===== config.mk =====
export PLATFORM = ihp-sg13g2
export DESIGN_NAME = clint
export DESIGN_NICKNAME = d
export VERILOG_FILES = /design/src/rtl/clint.sv
export SDC_FILE = /design/constraint.sdc
export NUM_CORES = 1
export LEC_CHECK = 0
export ABC_CLOCK_PERIOD_IN_PS = 1900
export BUFFER_PORTS_ARGS = -buffer_cell sg13g2_buf_2
export CORE_MARGIN = 35
export CORE_UTILIZATION = 45
export DETAILED_ROUTE_END_ITERATION = 10
export GPL_ROUTABILITY_DRIVEN = 0
export PLACE_DENSITY = 0.67
export SLEW_MARGIN = 20
export SYNTH_ARGS = -nofsm -noshare
export SYNTH_HDL_FRONTEND = slang
export SYNTH_SLANG_ARGS = --single-unit
export TNS_END_PERCENT = 100

===== constraint.sdc =====
create_clock -name clk -period 1.9 [get_ports clk]
set_input_delay 0 -clock clk [delete_from_list [all_inputs] [get_ports clk]]
set_output_delay 0 -clock clk [all_outputs]
set_load 0.02 [all_outputs]

===== src/rtl/clint.sv =====
// clint: core-local interruptor with msip, mtime/mtimecmp and prescaled timebase
module clint #(
  parameter int MTIME_DIV = 1,
  parameter int ADDR_WIDTH = 16,
  parameter int SIZE_WIDTH = 3,
  parameter int REG_DATA_WIDTH = 32,
  parameter int BUS_DATA_WIDTH = 32
) (
  input  logic                      clk,
  input  logic                      rst,
  input  logic [ADDR_WIDTH-1:0]     bus_clint_read_addr,
  input  logic [SIZE_WIDTH-1:0]     bus_clint_read_size,
  input  logic                      bus_clint_rd,
  input  logic [ADDR_WIDTH-1:0]     bus_clint_write_addr,
  input  logic [SIZE_WIDTH-1:0]     bus_clint_write_size,
  input  logic [REG_DATA_WIDTH-1:0] bus_clint_data,
  input  logic                      bus_clint_wr,
  output logic [BUS_DATA_WIDTH-1:0] clint_bus_data,
  output logic                      clint_int_software_req,
  output logic                      clint_int_timer_req
);
  localparam logic [ADDR_WIDTH-1:0] A_MSIP  = ADDR_WIDTH'(16'h0000);
  localparam logic [ADDR_WIDTH-1:0] A_CMPLO = ADDR_WIDTH'(16'h4000);
  localparam logic [ADDR_WIDTH-1:0] A_CMPHI = ADDR_WIDTH'(16'h4004);
  localparam logic [ADDR_WIDTH-1:0] A_MTLO  = ADDR_WIDTH'(16'hBFF8);
  localparam logic [ADDR_WIDTH-1:0] A_MTHI  = ADDR_WIDTH'(16'hBFFC);
  function automatic logic lanes_ok(input logic [1:0] off, input logic [SIZE_WIDTH-1:0] sz);
    return (sz == SIZE_WIDTH'(1) || sz == SIZE_WIDTH'(2) || sz == SIZE_WIDTH'(4)) &&
           ({2'b00, off} + 4'(sz) <= 4'd4);
  endfunction
  function automatic logic [31:0] size_mask(input logic [SIZE_WIDTH-1:0] sz);
    return sz == SIZE_WIDTH'(1) ? 32'h0000_00FF : sz == SIZE_WIDTH'(2) ? 32'h0000_FFFF : 32'hFFFF_FFFF;
  endfunction
  function automatic logic [31:0] merge(input logic [31:0] old, input logic [31:0] mask, input logic [31:0] data);
    return (old & ~mask) | (data & mask);
  endfunction
  logic [15:0] pre_q, pre_d;
  logic [63:0] mtime_q, mtime_d, cmp_q, cmp_d;
  logic msip_q, msip_d, timer_q, timer_d;
  logic [31:0] rdata_q, rdata_d;
  logic [ADDR_WIDTH-1:0] ra_w, wa_w;
  logic [31:0] rword, wmask, wdata;
  logic [1:0] roff, woff;
  logic tick, wvalid, mt_wr;
  always_comb begin
    ra_w = {bus_clint_read_addr[ADDR_WIDTH-1:2], 2'b00};
    wa_w = {bus_clint_write_addr[ADDR_WIDTH-1:2], 2'b00};
    roff = bus_clint_read_addr[1:0];
    woff = bus_clint_write_addr[1:0];
    tick = pre_q == 16'(MTIME_DIV - 1);
    pre_d = tick ? '0 : pre_q + 16'd1;
    rword = ra_w == A_MSIP  ? {31'b0, msip_q} :
            ra_w == A_CMPLO ? cmp_q[31:0] :
            ra_w == A_CMPHI ? cmp_q[63:32] :
            ra_w == A_MTLO  ? mtime_q[31:0] :
            ra_w == A_MTHI  ? mtime_q[63:32] : '0;
    rdata_d = !bus_clint_rd ? rdata_q :
              lanes_ok(roff, bus_clint_read_size) ? (rword >> {roff, 3'b000}) & size_mask(bus_clint_read_size) : '0;
    wvalid = bus_clint_wr && lanes_ok(woff, bus_clint_write_size);
    wmask = wvalid ? size_mask(bus_clint_write_size) << {woff, 3'b000} : '0;
    wdata = bus_clint_data[31:0] << {woff, 3'b000};
    msip_d = (wa_w == A_MSIP && wmask[0]) ? wdata[0] : msip_q;
    cmp_d = {wa_w == A_CMPHI ? merge(cmp_q[63:32], wmask, wdata) : cmp_q[63:32],
             wa_w == A_CMPLO ? merge(cmp_q[31:0], wmask, wdata) : cmp_q[31:0]};
    mt_wr = wvalid && (wa_w == A_MTLO || wa_w == A_MTHI);
    mtime_d = mt_wr ? {wa_w == A_MTHI ? merge(mtime_q[63:32], wmask, wdata) : mtime_q[63:32],
                       wa_w == A_MTLO ? merge(mtime_q[31:0], wmask, wdata) : mtime_q[31:0]}
                    : mtime_q + 64'(tick);
    timer_d = mtime_q >= cmp_q;
  end
  always_ff @(posedge clk) begin
    if (rst) begin
      pre_q   <= '0;
      mtime_q <= '0;
      cmp_q   <= '1;
      msip_q  <= 1'b0;
      timer_q <= 1'b0;
      rdata_q <= '0;
    end else begin
      pre_q   <= pre_d;
      mtime_q <= mtime_d;
      cmp_q   <= cmp_d;
      msip_q  <= msip_d;
      timer_q <= timer_d;
      rdata_q <= rdata_d;
    end
  end
  assign clint_bus_data = BUS_DATA_WIDTH'(rdata_q);
  assign clint_int_software_req = msip_q;
  assign clint_int_timer_req = timer_q;
endmodule


**Word level (Yosys, flattened, before mapping)**

Cells that the tools add are included.

- Register bits: 178
- Latch bits: 0
- RAM bits: 0
- ROM bits: 0
- Input port bits: 74
- Output and inout port bits: 34
- Memories kept: 0

- Add/subtract/negate cells: 4
- Multiply operators: 0
- Divide/modulo/power cells: 0
- Order comparisons: 3
- Eq/ne operators: 16
- Shift operators: 3
- Mux-type cells: 14
- Bitwise gates (word level): 11
- Reduce and logical (&&, ||, !) cells: 14

Operator list:

| cell | count |
|---|---|
| 32-bit two-way mux | 13 |
| 32-bit AND | 6 |
| 32-bit bitwise OR | 4 |
| 64-bit by 1-bit adder with 64-bit output | 1 |
| 64-bit >= comparator | 1 |
| 64-bit two-way mux | 1 |
| 32-bit by 5-bit left shift with 32-bit output | 2 |
| 14-bit by 13-bit == test with 1-bit output, second input constant | 4 |
| 14-bit == test, second input constant | 4 |
| 32-bit inverter | 1 |
| 32-bit by 5-bit >> shifter with 32-bit output | 1 |
| 14-bit zero test | 2 |
| 16-bit by 1-bit adder with 16-bit output, second input constant | 1 |
| 16-bit zero test | 1 |
| 2-bit by 3-bit adder with 4-bit output | 2 |
| 4-bit by 3-bit less-or-equal comparator with 1-bit output, second input constant | 2 |
| 3-bit by 1-bit == test with 1-bit output, second input constant | 2 |
| 3-bit by 2-bit == test with 1-bit output, second input constant | 2 |
| 3-bit == test, second input constant | 2 |
| 1-bit logical AND | 5 |
| 1-bit logical OR | 5 |
| 2-bit by 1-bit != test with 1-bit output, second input constant | 2 |
| 2-bit OR reduction | 1 |

**Depth between registers and ports, before layout**

Gate-level depths: netlist (run 1).

- Word-level depth: 11
- Gate-level depth with buffers: 12
- Mapped depth without buffers: 7

**Worst setup path before layout (run 1)**

OpenSTA, ideal clock, no wires.

- Path type: register to register
- From: register mtime_q[10]
- To: register mtime_q[59]
- Setup time: 139 ps
- Arrival time: 1472 ps
- Slack: 290 ps
- Cell stages (with the launch flop): 13
- Cell sequence: dfrbpq_1 > buf_8 > nand4_1 > buf_4 > or4_1 > buf_4 > nor4_2 > buf_8 > nand3_1 > buf_4 > nor4_1 > nand3_1 > a221oi_1

- Longest elaborated chain between the ends: 2

Ends and longest elaborated chain:

| item | RTL line | RTL |
|---|---|---|
| from (decl) | 38 | `logic [63:0] mtime_q, mtime_d, cmp_q, cmp_d;` |
| from (signal assigned) | 81 | `mtime_q <= mtime_d;` |
| 64-bit by 1-bit adder with 64-bit output | 68 | `: mtime_q + 64'(tick);` |
| 64-bit two-way mux | 66 | `mtime_d = mt_wr ? {wa_w == A_MTHI ? merge(mtime_q[63:32], wmask, wdata) : mtime_q[63:32],` |

Every way passes these cells.
A chain may end at the register's enable or synchronous reset.

**Final worst setup path (run 1)**

- From: register mtime_q[11]
- To: register mtime_q[54]

Same word-level chain as after synthesis.

==> reports/results.ini, run 1 <==
[min_path]
hold_class = in -> reg

[clock_network]
cts.sinks = 178
cts_tree = done
clk_latency_ns = 0.38
root_buffer = buf_8
cts_made_buffers = 49
clk_pin_slew_worst_paths_ns = 0.03
h-tree-depth = 5
clock_path_buffers = 3

[global_routing]
grt_use_total_pct = 9.32
grt-ovfl-total = 0
antenna_found_initial = 0
grt_start_max_net_pins = 17
grt_first_pass_wirelength_um = 100000
first_global_vias = 13300

[detailed_routing]
drtIter0Drc = 1215
drtPass1Iterations = 5
via_per_inst = 6.69
antenna_left = 0
drc = 0
route.detailed.wl_per_inst_um = 32.8
num_vias = 13948
drt_wl_total_um = 68300

[placed_design]
dpl_cell_area_mm2 = 0.0264
pre_cts_slack_ns = 0.00671
dp_cells = 1998
io_buffer_count = 107
dp_hpwl_um = 55200

[finish]
syn2layout_area_growth_pct = 14.7
drive_gt1_share_pct = 11.4
antennaDiodeCount = 0
fin_area_mm2 = 0.0283
layout.cells.non_filler = 2084
regArea_mm2 = 0.00873
multi_input_area_mm2 = 0.0133
fillers = 3181
nNetsFinal = 2146

[setup_path]
reg2regPathDepth = 7
path_cells = nand4_1 -> nor4_1 -> nand4_1 -> nor4_1 -> a22oi_1 -> o21ai_1 -> and2_1
cp-startpoint = mtime_q[11]
arrival_ns = 2.11
end_kind = flop
r2r_start = mtime_q[11]
start_kind = flop
r2r_end = mtime_q[54]
crit_cells = 7
criticalPathCategory = reg -> reg
r2r_setup_slack_ns = 0.05
max_stage_delay_ns = 0.34
worst-path-max-fanout = 4
cp_top_family = simple AND/OR/NAND/NOR gates
worstPathRequired_ns = 2.16
cp_slowest_cell = nor4_1
endpoint = mtime_q[54]
crit_buf_inv = 0

[floorplan]
start_util_pct = 45.8
die_height_um = 304
tapCellCount = 0
die_x_um = 304
ios = 108
core-area_mm2 = 0.0540
rows = 61
die_area_mm2 = 0.0926

[power]
p_clk_share_pct = 41.8
switchingPower_uw = 1670
p_per_area_mw_per_mm2 = 326
combPwrFrac_pct = 5.4
peakVddDrop_uv = 16300
internal_power_uw = 7570
leakagePower_uw = 1.73
seqPwrFrac_pct = 52.8
p_sw_share_pct = 18.1

[synthesis]
netlist_top_cells_area = dfrbpq_1, mux2_1, buf_1
synth-seq-cells = 178
synth_top_area_share_pct = 35.3
synth_area_leader_cell = dfrbpq_1
synth_ff_type = dfrbpq_1
syn-instance-count = 1758
ys_types = 35
syn_avg_cell_area_um2 = 14.1
yosysWarnings = 1
synth_area_mm2 = 0.0247
ys_seq_area_share_pct = 35.3

[status]
violations = max-fanout violations
status = complete, but fails checks

[sta]
tns_ns = 0
drv_slew = 0
drv_fanout = 1
setup_ws_ns = 0.0488
worst_pin_slew_ns = 0.527
finalSetupViolCount = 0
hold_viol = 0
slew_headroom_pct = 79.0
period_share_pct = 97.4
fin_crit_ns = 1.85
holdWs_ns = 0.0300
fmax_ghz = 0.540
clock_skew_ns = 0.0103

[run]
drv_cap = 0

-- metrics by stage --
step	total power, µW	util [%]
global route	9460	52.5
finish	9250	52.5
CTS	9240	52.2
global placement	5390	49.0
detailed placement	5400	49.0
floorplan	5220	-
-- cell families (layout without fill, tap and decap cells) --
family | Yosys count | after routing | share of synthesized area [%]
other cells | 1 | 178 | 0.0294
flops | 178 | 178 | 35.3
xor+xnor | 54 | 54 | 3.17
buf+inv | 328 | 477 | 10.9
mux | 107 | 107 | 8.02
compound gates | 359 | 359 | 15.1
simple gates | 731 | 731 | 27.6
-- cells in the final DEF, fill, tap and decap left out, drive strengths merged, types with 4 or more instances in the layout --
master	instances
xnor2	31
nand3b	8
and4	8
nor4	60
and3	18
or3	7
a21oi	98
dlygate4sd3	12
and2	34
inv	78
nand2	145
nor2b	58
nor2	80
nand3	85
dfrbpq	178
or4	4
nor3	53
mux2	105
a21o	20
xor2	23
tiehi	178
buf	387
o21ai	121
a22oi	71
or2	47
a221oi	49
nand4	43
nand2b	81
-- worst min-delay path by stage --
stage	startpoint	end	slack [ns]	depth (start not counted)
after floorplan	clint_int_timer_req	clint_int_timer_req	0.19	0
after global placement	clint_bus_data[18]	clint_bus_data[18]	0.26	1
after detailed placement	bus_clint_data[5]	mtime_q[5]	0.26	3
final	rst	mtime_q[44]	0.03	3
after global routing	rst	clint_bus_data[27]	0.03	3
after CTS	rst	clint_bus_data[30]	0.01	3
-- power by group through the flow --
| stage | registers [µW] | clock network [µW] | logic [µW] |
|---|---|---|---|
| 6_report | 4890 | 3870 | 499 |
| 5_1_grt | 4880 | 4040 | 537 |
| 4_1_cts | 4880 | 3870 | 483 |
| 3_5_place_dp | 4930 | 0 | 468 |
| 3_3_place_gp | 4930 | 0 | 463 |
| 2_1_floorplan | 4930 | 0 | 293 |
-- area by class of cell --
type,instances,area share (%)
Clock buffer,49,5.31
Sequential cell,178,30.8
Tie cell,178,4.56
Timing Repair Buffer,350,10.9
Clock inverter,14,0.269
Multi-Input combinational cell,1251,46.9
Inverter,64,1.23
-- metal layers --
| metal | share of wire, % | GRT usage (%) | wire, µm |
|---|---|---|---|
| Metal5 | 0.11 | 0 | 75 |
| Metal4 | 7.2 | 0.618 | 4910 |
| Metal3 | 45 | 15.2 | 31000 |
| Metal2 | 47 | 22.1 | 32300 |
-- tightest hold or removal path, delay by kind of cell --
family                 cells  cell delay (ns)
buffers and inverters      2             0.30
AO/OA/AOI/OAI              1             0.05
-- synthesized netlist by cell type, types with 47 or more instances --
cell type  number
nor2b_1        58
o21ai_1       121
a21oi_1        98
nand2b_1       81
a221oi_1       49
inv_1          64
nand2_1       143
or2_1          47
mux2_1        105
nor4_1         47
buf_1         180
nand3_1        85
buf_2          53
dfrbpq_1      178
a22oi_1        71
nor2_1         78
-- registers in the layout, indices dropped and copies added (netlist names) --
register                cells
clint_int_timer_req         1
pre_q                      16
clint_bus_data             32
mtime_q                    64
cmp_q                      64
clint_int_software_req      1
-- what timing repair did --
item | in CTS | in global routing
setup buffers | 0 | 12
resized for setup | 1 | 11
cloned | 0 | 0
endpoints found under the setup margin | 3 | 23
pin swaps | 0 | 21
hold endpoints to repair | 50 | 0
hold buffers | 12 | 0
Power figures use the tool's default switching activity.
==> run 2: changes to the inputs <==
Settings changed: CORE_UTILIZATION 45 to 60, PLACE_DENSITY 0.67 to 0.85.
==> run 2 against run 1 <==
  * The flow finishes with violations (max-fanout violations, negative setup slack)
  * Sequential cell count unchanged
  * Combinational power up 1%
  * Largest cell class unchanged
  * Setup slack worse by 0.14 ns
  * Utilization up 19 points
  * Critical path type unchanged
  * Largest power group unchanged
  * Clock-buffer cell count unchanged
  * Global-route usage up 2.3 points
==> reports/results.ini, run 2 (synthesized netlist as in run 1, its figures left out) <==
[finish]
drive_gt1_share_pct = 11.0  ; was 11.4%
layout_common_cells = buf_1, tiehi, dfrbpq_1  ; unchanged
fin_util_pct = 71.0  ; was 52.5%
syn2layout_area_growth_pct = 14.4  ; was 14.7%
layout.cells.non_filler = 2077  ; was 2084
nNetsFinal = 2139  ; was 2146
fillers = 1831  ; was 3181
antennaDiodeCount = 0  ; unchanged
final_common_cell = buf_1  ; unchanged
fin_area_mm2 = 0.0283  ; about the same

[sta]
worst_pin_slew_ns = 0.537  ; was 0.527 ns
setup_ws_ns = -0.0884  ; was 0.0488 ns
drv_fanout = 1  ; unchanged
fmax_ghz = 0.503  ; was 0.540 GHz
period_share_pct = 105  ; was 97.4%
rsz0062_at_grt = yes
fin_crit_ns = 1.99  ; was 1.85 ns
hold_viol = 0  ; unchanged
clock_skew_ns = 0.0194  ; was 0.0103 ns
drv_slew = 0  ; unchanged
finalSetupViolCount = 3  ; was 0
slew_headroom_pct = 78.6  ; was 79.0%

[setup_path]
worstPathRequired_ns = 2.15  ; was 2.16 ns
cp_slowest_cell = nand4_1  ; was nor4_1
path_cells = nor4_2 -> nand4_1 -> buf_2 -> nor4_2 -> buf_4 -> buf_1 -> buf_1 -> and3_2 -> nand4_1 -> and3_1 -> nor3_2  ; was nand4_1 -> nor4_1 -> nand4_1 -> nor4_1 -> a22oi_1 -> o21ai_1 -> and2_1
start_kind = flop  ; unchanged
max_stage_delay_ns = 0.26  ; was 0.34 ns
criticalPathCategory = reg -> reg  ; unchanged
worst-path-max-fanout = 6  ; was 4
arrival_ns = 2.24  ; was 2.11 ns
end_kind = flop  ; unchanged

[detailed_routing]
route.detailed.wl_per_inst_um = 32.6  ; was 32.8 µm
drt_wl_total_um = 67700  ; was 68300 µm
via_per_inst = 6.93  ; was 6.69
drtIter0Drc = 1353  ; was 1215
drtPass1Iterations = 5  ; unchanged
antenna_left = 0  ; unchanged
num_vias = 14392  ; was 13948
drc = 0  ; unchanged

[power]
p_per_area_mw_per_mm2 = 326  ; about the same
peakVddDrop_uv = 22700  ; was 16300 µV
leakagePower_uw = 0.897  ; was 1.73 µW

[global_routing]
use_metal4_pct = 1.81  ; was 0.618%
first_global_vias = 13586  ; was 13300
grt_start_max_net_pins = 17  ; unchanged
grt_first_pass_wirelength_um = 99200  ; was 100000 µm
use_metal3_pct = 18.5  ; was 15.2%
antenna_found_initial = 0  ; unchanged
metal2_usage_pct = 26.7  ; was 22.1%
grt-busiest-layer = Metal2  ; unchanged
grt-ovfl-total = 0  ; unchanged
grt_use_total_pct = 11.6  ; was 9.32%

[clock_network]
clk_pin_slew_worst_paths_ns = 0.03  ; about the same
cts_tree = done  ; unchanged
cts.sinks = 178  ; unchanged
cts_made_buffers = 49  ; unchanged
clock_path_buffers = 3  ; unchanged
clk_latency_ns = 0.38  ; about the same
root_buffer = buf_8  ; unchanged
h-tree-depth = 5  ; unchanged

[floorplan]
core-area_mm2 = 0.0398  ; was 0.0540 mm²
rows = 52  ; was 61
die_area_mm2 = 0.0745  ; was 0.0926 mm²
tapCellCount = 0  ; unchanged
die_x_um = 273  ; was 304 µm
start_util_pct = 62.1  ; was 45.8%
ios = 108  ; unchanged
die_height_um = 273  ; was 304 µm

[min_path]
hold_class = in -> reg  ; unchanged

[status]
status = complete, but fails checks  ; unchanged
violations = max-fanout violations, negative setup slack  ; was max-fanout violations

[placed_design]
dp_cells = 1975  ; was 1998
dpl_cell_area_mm2 = 0.0261  ; was 0.0264 mm²
io_buffer_count = 107  ; unchanged
dp_hpwl_um = 53300  ; was 55200 µm

[run]
drv_cap = 0  ; unchanged

-- run 2: cell count changes in the layout (fill, tap and decap cells not counted), sizes merged --
cell and change:
buf -8, dlygate4sd3 +1
-- run 2: critical path, delay by kind of cell (launching register included) --
| family | cells | cell delay, ns |
|---|---|---|
| buf+inv | 4 | 0.51 |
| flops | 1 | 0.19 |
| simple gates | 7 | 1.17 |
-- run 2: where the power goes --
part | switching, µW | internal, µW
logic | 332 | 172
registers | 4.49 | 4880
clock network | 1290 | 2520
-- run 2: final timing paths --
check / from / to / slack, ns / cells after the start
worst max-delay path: pre_q[10] / mtime_q[46] / -0.09 / 11
worst min-delay path: rst / mtime_q[19] / 0.03 / 3
worst max register to register: pre_q[10] / mtime_q[46] / -0.09 / 11
worst min register to register: clint_bus_data[23] / clint_bus_data[23] / 0.28 / 2
-- run 2: routing by layer --
| metal | vias up | wire length [µm] |
|---|---|---|
| Metal1 | 6661 | - |
| Metal2 | 6557 | 29000 |
| Metal3 | 1111 | 29800 |
| Metal4 | 63 | 8090 |
| Metal5 | - | 795 |
-- run 2: repair_timing --
action,in CTS,in global routing
setup endpoints to repair,6,33
cloned,0,0
endpoints found under the hold margin,45,0
setup buffers,1,25
hold buffers,13,0
gates resized for setup,0,28
pin swaps,1,28
-- run 2: metrics by stage --
stage               hold slack [ns]  total power, µW  setup TNS (ns)  setup slack [ns]
finish                       0.0327             9210          -0.164           -0.0884
CTS                          0.0120             9170               0           0.00480
global placement              0.256             5380        -0.00556          -0.00556
floorplan                     0.192             5220               0             0.290
detailed placement            0.257             5390         -0.0294           -0.0152
global route                0.00604             9400           -1.71            -0.166
-- run 2: cell type report --
class	instances	area [µm²]	share of cell area, %
Inverter	64	348	1.23
Timing Repair Buffer	343	2900	10.3
Tie cell	178	1290	4.57
Clock buffer	49	1500	5.32
Multi-Input combinational cell	1251	13400	47.5
Sequential cell	178	8730	30.9
Clock inverter	14	76.2	0.269
==> run 3: changes to the inputs <==
Settings changed: ABC_CLOCK_PERIOD_IN_PS 1900 to 2100, CTS_CLUSTER_SIZE set to 8, SKIP_LAST_GASP set to 1.
Clock period 1.9 ns to 2.1 ns, I/O delays scaled along.
==> run 3 against run 2 <==
  * The flow finishes with violations (max-fanout violations)
  * Fmax about the same
  * Sequential share of layout area grew 0.66 points
  * Setup slack improved by 0.20 ns
  * Routed wire length fell by 2.9%
  * Critical path type unchanged
  * Largest power group unchanged
==> reports/results.ini, run 3 (synthesized netlist as in run 1, its figures left out) <==
[setup_path]
max_stage_delay_ns = 0.26  ; about the same
reg2regPathDepth = 10  ; was 11
crit_buf_inv = 3  ; was 4
path_cells = nor4_2 -> nand4_1 -> buf_2 -> nor4_2 -> buf_2 -> nand3_1 -> buf_4 -> nor4_1 -> nand3_1 -> a221oi_1  ; was nor4_2 -> nand4_1 -> buf_2 -> nor4_2 -> buf_4 -> buf_1 -> buf_1 -> and3_2 -> nand4_1 -> and3_1 -> nor3_2
start_kind = flop  ; unchanged
worstPathRequired_ns = 2.32  ; was 2.15 ns
worst-path-max-fanout = 7  ; was 6
r2r_end = mtime_q[59]  ; was mtime_q[46]
criticalPathCategory = reg -> reg  ; unchanged
cp_top_family = simple AND/OR/NAND/NOR gates  ; unchanged
crit_cells = 10  ; was 11
r2r_start = pre_q[9]  ; was pre_q[10]
r2r_setup_slack_ns = 0.11  ; was -0.09 ns
cp_slowest_cell = nand4_1  ; unchanged
end_kind = flop  ; unchanged
arrival_ns = 2.21  ; was 2.24 ns

[finish]
layout_common_cells = dfrbpq_1, tiehi, nand2_1  ; was buf_1, tiehi, dfrbpq_1
fillers = 1916  ; was 1831
regArea_mm2 = 0.00872  ; was 0.00873 mm²
nNetsFinal = 2077  ; was 2139
antennaDiodeCount = 0  ; unchanged
multi_input_area_mm2 = 0.0133  ; was 0.0134 mm²
layout.cells.non_filler = 2015  ; was 2077
drive_gt1_share_pct = 9.93  ; was 11.0%
syn2layout_area_growth_pct = 11.9  ; was 14.4%

[detailed_routing]
via_per_inst = 6.92  ; was 6.93
num_vias = 13937  ; was 14392
route.detailed.wl_per_inst_um = 32.6  ; about the same
drt_wl_total_um = 65700  ; was 67700 µm
drtPass1Iterations = 5  ; unchanged
drtIter0Drc = 1281  ; was 1353
antenna_left = 0  ; unchanged
drc = 0  ; unchanged

[global_routing]
first_global_vias = 13072  ; was 13586
antenna_found_initial = 0  ; unchanged
grt_use_total_pct = 11.3  ; was 11.6%
grt_first_pass_wirelength_um = 96600  ; was 99200 µm
grt-ovfl-total = 0  ; unchanged
grt_start_max_net_pins = 17  ; unchanged

[placed_design]
dp_cells = 1930  ; was 1975
pre_cts_slack_ns = 0.0489  ; was -0.0152 ns
io_buffer_count = 107  ; unchanged
dp_hpwl_um = 52000  ; was 53300 µm

[sta]
fmax_ghz = 0.503  ; about the same
fin_crit_ns = 1.99  ; about the same
finalSetupViolCount = 0  ; was 3
drv_fanout = 1  ; unchanged
period_share_pct = 94.7  ; was 105%
drv_slew = 0  ; unchanged
hold_viol = 0  ; unchanged
setup_ws_ns = 0.112  ; was -0.0884 ns
worst_pin_slew_ns = 0.538  ; was 0.537 ns
slew_headroom_pct = 78.6  ; about the same
clock_skew_ns = 0.0149  ; was 0.0194 ns

[min_path]
hold_depth = 6  ; was 3
hold_class = in -> reg  ; unchanged
hold-path-endpoint = clint_int_software_req  ; was mtime_q[19]
hold_start = bus_clint_write_addr[4]  ; was rst

[floorplan]
start_util_pct = 62.1  ; unchanged
ios = 108  ; unchanged
die_height_um = 273  ; unchanged
tapCellCount = 0  ; unchanged
core-area_mm2 = 0.0398  ; unchanged
die_area_mm2 = 0.0745  ; unchanged
die_x_um = 273  ; unchanged
rows = 52  ; unchanged

[clock_network]
clock_path_buffers = 3  ; unchanged
cts.sinks = 178  ; unchanged
clk_latency_ns = 0.38  ; about the same
cts_made_buffers = 49  ; unchanged
h-tree-depth = 5  ; unchanged
clk_pin_slew_worst_paths_ns = 0.03  ; about the same
cts_tree = done  ; unchanged
root_buffer = buf_8  ; unchanged

[power]
p_per_area_mw_per_mm2 = 301  ; was 326 mW/mm²
peakVddDrop_uv = 5900  ; was 22700 µV
leakagePower_uw = 0.921  ; was 0.897 µW

[status]
violations = max-fanout violations  ; was max-fanout violations, negative setup slack
status = complete, but fails checks  ; unchanged

[run]
drv_cap = 0  ; unchanged

==> run 3: changes by cell type in the layout (fill, tap and decap cells not counted), moves of 5 or more <==
cell | before | now
nor4_1 | 41 | 47
nor4_2 | 19 | 13
buf_1 | 201 | 142
dfrbpq_2 | 7 | 0
dfrbpq_1 | 171 | 178
nor3_1 | 40 | 45
nor3_2 | 13 | 8
==> run 3: worst register-to-register path, stage delays in order, from the launching register on <==
cell and delay [ns]:
dfrbpq_1 0.23, nor4_2 0.21, nand4_1 0.26, buf_2 0.19
nor4_2 0.18, buf_2 0.14, nand3_1 0.08, buf_4 0.11
nor4_1 0.13, nand3_1 0.12, a221oi_1 0.18
==> run 3: what timing repair did <==
action / CTS / global route
gates resized for setup: 0 / 3
hold buffers: 13 / 0
pin swaps: 1 / 7
hold endpoints to repair: 53 / 0
setup buffers: 0 / 9
setup endpoints to repair: 1 / 20
==> run 3: metrics by stage <==
stage | setup TNS (ns) | util [%] | hold WS (ns) | instance area [µm²] | total power [µW]
finish | 0 | 69.4 | 0.0366 | 27700 | 8330
global route | -0.00889 | 69.4 | 0.0198 | 27700 | 8520
CTS | 0 | 69.2 | 0.0155 | 27500 | 8300
detailed placement | 0 | 64.7 | 0.243 | 25800 | 4870
global placement | 0 | 64.7 | 0.247 | 25800 | 4860
floorplan | 0 | - | 0.192 | 26000 | 4720
==> run 3: per-layer routing <==
layer | routed length [µm] | part of all wire [%] | global-route usage, %
Metal2 | 28700 | 44 | 26.4
Metal3 | 29400 | 45 | 18.1
Metal4 | 7310 | 11 | 1.75
Metal5 | 221 | 0.34 | 0.0372
==> run 3: power breakdown <==
part           total [µW]  switching (µW)  internal, µW
Clock                3460            1180          2280
Sequential           4420            4.09          4420
Combinational         449             296           153
==> run 3: cell type report <==
class	instances	share of cell area (%)
multi-input combinational	1251	48.1
sequential	178	31.5
timing repair buffer	281	8.72
clock buffer	49	5.44
tie	178	4.67
inverter	64	1.26
clock inverter	14	0.276
==> run 3: worst max-delay path by stage <==
| stage | startpoint | end | slack (ns) |
|---|---|---|---|
| final | pre_q[9] | mtime_q[59] | 0.11 |
| after global routing | pre_q[10] | mtime_q[36] | -0.009 |
| after detailed placement | pre_q[9] | mtime_q[37] | 0.05 |
| after floorplan | mtime_q[10] | mtime_q[59] | 0.49 |
| after global placement | pre_q[9] | mtime_q[37] | 0.14 |
| after CTS | pre_q[9] | mtime_q[37] | 0.01 |
